File: src/rtl/irq_request_latch_pkg.sv
// Shared constants and FSM state type for the interrupt request latch.
package irq_request_latch_pkg;

    localparam int unsigned IRQ_N           = 16;  // request lines
    localparam int unsigned IRQ_CODE_W      = 4;   // clog2(IRQ_N)
    localparam int unsigned IRQ_SYNC_STAGES = 2;   // synchroniser depth, >= 2

    typedef enum logic {
        IDLE  = 1'b0,
        OFFER = 1'b1
    } state_e;

endpackage : irq_request_latch_pkg

File: src/rtl/irq_request_latch_prio_enc.sv
// Priority encoder: lowest set index of the eligible set wins.
// Ports:
//   eligible  in   N       candidate request bits
//   code_c    out  CODE_W  index of the lowest set bit (0 when none)
//   active_c  out  1       at least one bit set
module irq_request_latch_prio_enc #(
    parameter int unsigned N      = 16,
    parameter int unsigned CODE_W = 4
) (
    input  logic [N-1:0]      eligible,
    output logic [CODE_W-1:0] code_c,
    output logic              active_c
);

    // Scan from the top down so the lowest set index is the last one written.
    always_comb begin
        code_c   = '0;
        active_c = 1'b0;
        for (int i = int'(N) - 1; i >= 0; i--) begin
            if (eligible[i]) begin
                code_c   = CODE_W'(i);
                active_c = 1'b1;
            end
        end
    end

endmodule : irq_request_latch_prio_enc

File: src/rtl/irq_request_latch.sv
// Synchronises asynchronous request lines, latches their rising edges into a
// sticky pending register and offers the lowest unmasked pending index over a
// valid/ready handshake, clearing that bit when it is accepted.
// Ports:
//   clk, rst     clock, asynchronous active-high reset
//   req          asynchronous level request lines
//   mask         1 = keep pending but do not offer
//   sw_clear     synchronous clear of all pending bits (also cancels an offer)
//   out_valid    index offered
//   out_code     offered index, held for the whole offer
//   out_ready    downstream accepts when out_valid && out_ready
//   pending      raw pending register
//   any_pending  registered |(pending & ~mask)
module irq_request_latch
    import irq_request_latch_pkg::*;
#(
    parameter int unsigned N           = IRQ_N,
    parameter int unsigned CODE_W      = IRQ_CODE_W,
    parameter int unsigned SYNC_STAGES = IRQ_SYNC_STAGES
) (
    input  logic              clk,
    input  logic              rst,
    input  logic [N-1:0]      req,
    input  logic [N-1:0]      mask,
    input  logic              sw_clear,
    output logic              out_valid,
    output logic [CODE_W-1:0] out_code,
    input  logic              out_ready,
    output logic [N-1:0]      pending,
    output logic              any_pending
);

    state_e              state, state_nxt;
    logic [N-1:0]        sync_last;
    logic [N-1:0]        prev;
    logic [N-1:0]        rise;
    logic [N-1:0]        clr;
    logic [N-1:0]        pending_nxt;
    logic [N-1:0]        eligible;
    logic [CODE_W-1:0]   win_code;
    logic                win_act;
    logic                valid_nxt;
    logic [CODE_W-1:0]   code_nxt;

    // Input synchroniser, one flop rank per stage.
    for (genvar s = 0; s < int'(SYNC_STAGES); s++) begin : g_sync
        logic [N-1:0] q;
        if (s == 0) begin : g_first
            always_ff @(posedge clk or posedge rst) begin
                if (rst) q <= '0;
                else     q <= req;
            end
        end else begin : g_next
            always_ff @(posedge clk or posedge rst) begin
                if (rst) q <= '0;
                else     q <= g_sync[s-1].q;
            end
        end
    end

    assign sync_last = g_sync[SYNC_STAGES-1].q;

    // Rising-edge detect: a held level produces a single event.
    always_ff @(posedge clk or posedge rst) begin
        if (rst) prev <= '0;
        else     prev <= sync_last;
    end

    assign rise     = sync_last & ~prev;
    assign eligible = pending & ~mask;

    irq_request_latch_prio_enc #(
        .N      (N),
        .CODE_W (CODE_W)
    ) u_enc (
        .eligible (eligible),
        .code_c   (win_code),
        .active_c (win_act)
    );

    // State and registered outputs.
    always_ff @(posedge clk or posedge rst) begin
        if (rst) begin
            state       <= IDLE;
            out_valid   <= 1'b0;
            out_code    <= '0;
            pending     <= '0;
            any_pending <= 1'b0;
        end else begin
            state       <= state_nxt;
            out_valid   <= valid_nxt;
            out_code    <= code_nxt;
            pending     <= pending_nxt;
            any_pending <= |(pending_nxt & ~mask);
        end
    end

    // Next state, offer control and pending update. A new rise beats a clear.
    always_comb begin
        state_nxt = state;
        valid_nxt = out_valid;
        code_nxt  = out_code;
        clr       = {N{sw_clear}};
        case (state)
            IDLE: begin
                if (win_act && !sw_clear) begin
                    code_nxt  = win_code;
                    valid_nxt = 1'b1;
                    state_nxt = OFFER;
                end
            end
            OFFER: begin
                if (sw_clear) begin
                    valid_nxt = 1'b0;
                    state_nxt = IDLE;
                end else if (out_ready) begin
                    clr       = N'(1) << out_code;
                    valid_nxt = 1'b0;
                    state_nxt = IDLE;
                end
            end
            default: begin
                valid_nxt = 1'b0;
                state_nxt = IDLE;
            end
        endcase
        pending_nxt = (pending & ~clr) | rise;
    end

endmodule : irq_request_latch

File: config.mk
export PLATFORM = asap7
export DESIGN_NAME = irq_request_latch
export DESIGN_NICKNAME = d
export VERILOG_FILES = /design/src/rtl/irq_request_latch_pkg.sv /design/src/rtl/irq_request_latch_prio_enc.sv /design/src/rtl/irq_request_latch.sv
export SDC_FILE = /design/constraint.sdc
export NUM_CORES = 1
export LEC_CHECK = 0
export ABC_CLOCK_PERIOD_IN_PS = 570
export BUFFER_PORTS_ARGS = -buffer_cell BUFx4_ASAP7_75t_R
export CAP_MARGIN = 20
export CORE_MARGIN = 3
export CORE_UTILIZATION = 60
export CORNER = TC
export CTS_BUF_LIST = BUFx8_ASAP7_75t_R BUFx16f_ASAP7_75t_R
export DETAILED_ROUTE_END_ITERATION = 10
export HOLD_SLACK_MARGIN = 6.0
export PLACE_DENSITY = 0.92
export SYNTH_ARGS = -nofsm -noshare
export SYNTH_HDL_FRONTEND = slang
export SYNTH_SLANG_ARGS = --single-unit
File: constraint.sdc
# times in ps, capacitances in fF
create_clock -name clk -period 570 [get_ports clk]
set_input_delay 28.5 -clock clk [delete_from_list [all_inputs] [get_ports clk]]
set_output_delay 28.5 -clock clk [all_outputs]
set_load 10 [all_outputs]
==> run_results.csv, run 1 <==
group,metric,value,unit
worst_setup_path,worst-path-buf-inv,1,
sta,worst_pin_slew,171.3,ps
sta,finalSetupViolations,0,
sta,slew_violations,0,
place,placed_area,54.62,um^2
global_route,grt_overflow,0,
place,place_congestion,0.6150,
synthesis,synth_top_area_frac,0.5986,
place,dp_hpwl,818.1,um
floorplan,fp-row-count,31,
global_route,first_global_vias,3201,
clock_network,cts_hold_buf,33,
pwr,p_total,358.3,uW
synthesis,synth_cell_types,32,
clock_network,cts-htree-levels,3,
run,drv_cap,0,
floorplan,ios,58,
detailed_routing,antenna_left,0,
pwr,power.density,6053,nW/um^2
worst_setup_path,crit_chain,"INVx2 > AND4x1 > AOI211x1 > OR4x1 > OR5x1 > OR4x1",
cells_and_area,nets,481,
cells_and_area,utilization,0.8237,
cells_and_area,antenna_cells,0,
pwr,p_leak,36.55,nW
global_route,grt_pass1_wl,1640,um
worst_setup_path,crit_arrival,372,ps
cells_and_area,syn_to_final_growth,31.65,%
detailed_routing,vias_per_cell,6.443,
synthesis,yosys.area_share.adder,0,
sta,fin_worst_skew,3.149,ps
cells_and_area,drive_gt1_frac,0.3311,
detailed_routing,wl,1056,um
synthesis,yosysSeqAreaShare,0.5986,
sta,max_freq,3.071,GHz
place,placed_cells,463,
clock_network,cts-resized-gates,0,
synthesis,synth-simple-area-share,0.1106,
synthesis,avgSynthCellArea,0.1567,um^2
clock_network,cts_setup_buffers,0,
sta,finalCritPeriodShare,0.5712,
clock_network,insertion_delay,53,ps
detailed_routing,m3_length,518,um
sta,setup_tns,0,ps
cells_and_area,final_area,59.19,um^2
clock_network,clock_path_buffers,2,
synthesis,synth_area_leaders,"DFFASRHQNx1 (60%), INVx1 (7.5%), AO32x1 (3.6%), NAND2x1 (3.1%), OA21x2 (2.7%)",
synthesis,synth_cells,287,
detailed_routing,drt-m2-wl,288,um
synthesis,synth_area_leader_cell,"DFFASRHQNx1",
sta,final-hold-violation-count,0,
worst_setup_path,path_delay_family,"simple AND/OR/NAND/NOR gates",
min_path,hp-class,"primary input to asynchronous set/reset pin",
worst_setup_path,critPathMostFrequentCell,"OR4x1",
sta,rsz0062_at_grt,"no",
synthesis,synth_compound_area_frac,0.1851,
synthesis,yosys_warnings,1,
run_status,status,"completed",
synthesis,synth_comb_area_leader,"compound AO/OA/AOI/OAI gates",
synthesis,synth_xor_area_frac,0,
detailed_routing,wl_per_cell,2.063,um
detailed_routing,drcViolationCount,0,
detailed_routing,drtIter0Drc,95,
detailed_routing,wl_m4,160,um
synthesis,postSynth.asyncResetShare,1.000,
clock_network,cts_tree,"done",
sta,relSlewSlack,0.4647,
global_route,gr-usage-all-layers,0.06117,
worst_setup_path,cp_max_fo,8,
worst_setup_path,required,617,ps
worst_setup_path,crit_path_end_kind,"flip-flop",
detailed_routing,vias,3299,
synthesis,ys_ff_latch,71,
detailed_routing,drtPass1Iterations,4,
pwr,ir_drop,2.295,mV
sta,fin_crit,325.6,ps
clock_network,clock_sink_count,71,
floorplan,die_h,14.66,um
floorplan,core_area,71.86,um^2
worst_setup_path,critPathSlowestCell,"DFFASRHQNx1",
global_route,grt_max_degree,60,
clock_network,clk_pin_slew,16,ps
worst_setup_path,start_kind,"flip-flop",
synthesis,syn-cell-area,44.97,um^2
floorplan,initial_utilization,0.6257,
synthesis,synthFlopType,"DFFASRHQNx1",
clock_network,root_buffer,"BUFx8",
floorplan,dieArea,214.8,um^2
clock_network,cts_inserted_buffers,9,
worst_setup_path,critical_path_class,"flip-flop to flip-flop",
place,io_buffer_count,57,
floorplan,die_w,14.66,um
worst_setup_path,worst_path_largest_cell_delay,85,ps
cells_and_area,stdcell_count,512,
-- per-stage QoR --
step	setup slack (ps)	hold slack [ps]
after detailed placement	256.3	41.12
after CTS	248.1	6.878
after global routing	238.4	7.182
final	244.4	6.629
after global placement	261.6	41.04
after floorplan	249.1	18.12
-- cell usage after synthesis, types with 2 or more instances --
cell	n
OR4x1	2
NOR2x1	7
NAND2x1	16
INVx1	77
OR5x1	5
OA211x2	5
OA22x2	4
AOI211x1	6
INVx2	2
AO221x1	3
AO32x1	14
AO22x1	5
DFFASRHQNx1	71
AOI22x1	4
AND4x1	3
OA21x2	12
AOI21x1	2
OR3x1	2
AO21x1	6
OAI21x1	3
OR2x2	9
BUFx2	10
AND3x1	2
AND2x2	7
BUFx3	3
-- area by class of cell --
class	count	area, um^2
Fill cell	293	12.67
Clock inverter	7	0.5978
Inverter	80	3.587
Clock buffer	9	1.575
Multi-Input combinational cell	121	13.30
Sequential cell	71	26.91
Tap cell	62	1.808
Tie cell	71	3.106
Timing Repair Buffer	91	8.311
-- per-layer routing --
metal / share of wire / GRT usage
M7: 0 / 0
M6: 0 / 0
M5: 0.083 / 0.03561
M4: 0.15 / 0.02914
M3: 0.49 / 0.1240
M2: 0.27 / 0.1114
-- logic make-up (layout without fill, tap and decap cells) --
group	after synthesis	count (layout)
AO/OA/AOI/OAI	67	67
other	1	71
flip-flops	71	71
AND/OR/NAND/NOR	54	54
buffers and inverters	94	187
-- state kept, by name (all words and copies together) (netlist names) --
| name | count |
|---|---|
| g_sync.q | 32 |
| pending | 16 |
| prev | 16 |
| out_code | 4 |
| any_pending | 1 |
| out_valid | 1 |
| state | 1 |
-- final timing paths --
kind                                     start        endpoint  slack, ps  cells after the start
worst min-delay path                       rst  g_sync[0].q[2]          7                      3
worst min register to register  g_sync[0].q[7]  g_sync[1].q[7]         44                      1
max in group asynchronous                  rst     pending[10]        447                      4
worst max register to register           state     any_pending        244                      6
min in group clk                     out_ready           state         15                      3
worst max-delay path                     state     any_pending        244                      6
-- cell usage in the layout, fill, tap and decap left out, drive strengths merged, types with 2 or more instances in the layout --
cell type  synthesis  final
OA22               4      4
OR3                2      2
AO21               6      6
OA21              12     12
AOI21              2      2
NAND2             16     16
AO22               5      5
OR5                5      5
AOI22              4      4
AOI211             6      6
OA211              5      5
AND3               2      2
OR2                9      9
INV               80     87
AND4               3      3
OAI21              3      3
NOR2               7      7
BUF               14    100
AO32              14     14
AND2               7      7
AO221              3      3
OR4                2      2
DFFASRHQN         71     71
TIEHI              1     71
-- tightest hold or removal path, cell delays in order --
cell   delay [ps]
BUFx2          15
BUFx4          24
INVx2          23
-- power by group --
part | switching, mW | leakage [nW] | internal (mW) | total [mW]
registers | 0.0115 | 12.7 | 0.130 | 0.142
logic | 0.0605 | 21.0 | 0.0380 | 0.0985
clock network | 0.0588 | 2.84 | 0.0595 | 0.118
total | 0.131 | 36.6 | 0.228 | 0.358
No activity file was read; power rests on OpenSTA's default activity.
==> run 2: changes to the inputs <==
ABC_CLOCK_PERIOD_IN_PS = 263   (was 570)
CORE_UTILIZATION = 51   (was 60)
PLACE_DENSITY = 0.84   (was 0.92)
clock period = 263 ps   (was 570 ps; I/O delays follow)
==> run_results.csv, run 2 (synthesized netlist as in run 1, its figures left out) <==
group,metric,value,unit
detailed_routing,wl,1126,um
pwr,ir_drop,4.380,mV
detailed_routing,wl_per_cell,1.948,um
clock_network,clk_pin_slew,16,ps
detailed_routing,vias_per_cell,6.161,
sta,finalCritPeriodShare,1.104,
floorplan,die_h,15.39,um
sta,final-hold-violation-count,0,
place,io_buffer_count,57,
worst_setup_path,crit_arrival,338,ps
floorplan,dieArea,236.8,um^2
clock_network,clock_sink_count,71,
place,placed_cells,505,
worst_setup_path,crit_path_end_kind,"flip-flop",
cells_and_area,utilization,0.7840,
cells_and_area,largestRegisters,"g_sync.q: 32 flops, pending: 16 flops, prev: 16 flops",
sta,worst_pin_slew,113.4,ps
cells_and_area,nets,543,
sta,worst_slack,-27.24,ps
detailed_routing,drt-m2-wl,322,um
run,drv_cap,0,
detailed_routing,vias,3561,
sta,relSlewSlack,0.6458,
floorplan,die_w,15.39,um
clock_network,clock_path_buffers,2,
cells_and_area,num-fill-cells,344,
worst_setup_path,crit_cells,8,
worst_setup_path,cp_max_fo,5,
worst_setup_path,cp-startpoint,"out_code[2]",
sta,hold_slack,6.049,ps
sta,fin_worst_skew,3.096,ps
worst_setup_path,worst_path_largest_cell_delay,63,ps
run_status,status,"complete, but fails checks",
pwr,pwr-share-seq,0.362,
floorplan,fp-row-count,33,
cells_and_area,regMostFlops,"g_sync.q",
worst_setup_path,r2r-end,"any_pending",
cells_and_area,largest_reg_flops,32,
global_route,grt_max_degree,48,
floorplan,ios,58,
worst_setup_path,critical_path_class,"flip-flop to flip-flop",
clock_network,cts_inserted_buffers,9,
detailed_routing,drtPass1Iterations,4,
cells_and_area,syn_to_final_growth,45.14,%
pwr,netSwitchingFraction,0.3411,
cells_and_area,antenna_cells,0,
pwr,p_clk_frac,0.301,
pwr,p_switching,280.3,uW
worst_setup_path,critPathSlowestCell,"DFFASRHQNx1",
worst_setup_path,rrSetupSlack,-27,ps
sta,finalSetupViolations,7,
pwr,power_frac_comb,0.337,
sta,setup_tns,-96.99,ps
global_route,gr-usage-all-layers,0.05857,
worst_setup_path,path_delay_family,"simple AND/OR/NAND/NOR gates",
clock_network,root_buffer,"BUFx8",
worst_setup_path,r2r_start,"out_code[2]",
pwr,power.density,12590,nW/um^2
global_route,first_global_vias,3464,
clock_network,cts_tree,"done",
clock_network,cts-htree-levels,3,
global_route,grt_overflow,0,
sta,slew_violations,0,
detailed_routing,antenna_left,0,
sta,fin_crit,290.2,ps
floorplan,initial_utilization,0.5402,
detailed_routing,drtIter0Drc,97,
floorplan,core_area,83.24,um^2
pwr,internal-power,541.4,uW
detailed_routing,drcViolationCount,0,
cells_and_area,final_common_cell,"INVx1",
sta,max_freq,3.445,GHz
worst_setup_path,required,310,ps
clock_network,insertion_delay,53,ps
worst_setup_path,start_kind,"flip-flop",
cells_and_area,drive_gt1_frac,0.4258,
worst_setup_path,crit_chain,"BUFx3 > BUFx6f > AND4x1 > BUFx3 > NAND2x1 > AO32x1 > AO22x2 > OR4x1",
cells_and_area,stdcell_count,578,
global_route,grt_pass1_wl,1740,um
cells_and_area,most-common-layout-cells,"INVx1 (77), DFFASRHQNx1 (71), TIEHIx1 (71), BUFx4 (57), BUFx2 (50)",
worst_setup_path,critPathMostFrequentCell,"BUFx3",
run_status,violations,"negative setup slack",
pwr,p_leak,44.16,nW
worst_setup_path,worst-path-buf-inv,3,
detailed_routing,wl_m4,162,um
min_path,hp-class,"primary input to asynchronous set/reset pin",
sta,rsz0062_at_grt,"yes",
place,dp_hpwl,840.6,um
worst_setup_path,rr_worst_depth,8,
place,place_congestion,0.5905,
detailed_routing,m3_length,547,um
-- run 2: per-layer routing --
metal | part of all wire | track usage
M2 | 0.29 | 0.1072
M3 | 0.49 | 0.1169
M4 | 0.14 | 0.02959
M5 | 0.083 | 0.03399
M6 | 0 | 0
M7 | 0 | 0
-- run 2: area by class of cell --
cell class | count | area (um^2) | area share
clock buffer | 10 | 1.750 | 0.02681
clock inverter | 6 | 0.3499 | 0.005362
inverter | 80 | 3.630 | 0.05563
multi-input combinational | 121 | 13.75 | 0.2107
sequential | 71 | 26.91 | 0.4124
tap | 66 | 1.925 | 0.02949
tie | 71 | 3.106 | 0.04759
timing repair buffer | 153 | 13.84 | 0.2120
-- run 2: worst max-delay path by stage --
| stage | slack (ps) | to |
|---|---|---|
| floorplan | -41 | any_pending |
| global placement | -27 | any_pending |
| detailed placement | -33 | any_pending |
| global route | -31 | any_pending |
| CTS | -24 | any_pending |
| finish | -27 | any_pending |
-- run 2: tightest hold or removal path: stages --
cell	delay, ps
BUFx2	15
BUFx4	24
INVx2	42
-- run 2: what timing repair did --
item,CTS,global route
endpoints found under the hold margin,42,0
pin swaps,11,13
endpoints found under the setup margin,7,7
hold buffers,50,0
setup buffers,4,3
resized for setup,9,1
-- run 2: power by group through the flow --
stage	clock [mW]	sequential, mW	combinational, mW
2_1_floorplan	0	0.304	0.162
3_3_place_gp	0	0.304	0.245
3_5_place_dp	0	0.304	0.247
4_1_cts	0.248	0.297	0.272
5_1_grt	0.259	0.299	0.287
6_report	0.248	0.297	0.277
-- run 2: stage by stage --
stage               instance area (um^2)  setup slack, ps  power, mW
global route                       65.26           -31.34     0.8452
detailed placement                 58.33           -32.82     0.5519
floorplan                          48.16           -41.11     0.4664
global placement                   58.33           -27.14     0.5489
CTS                                64.94           -24.03     0.8172
finish                             65.26           -27.24     0.8218
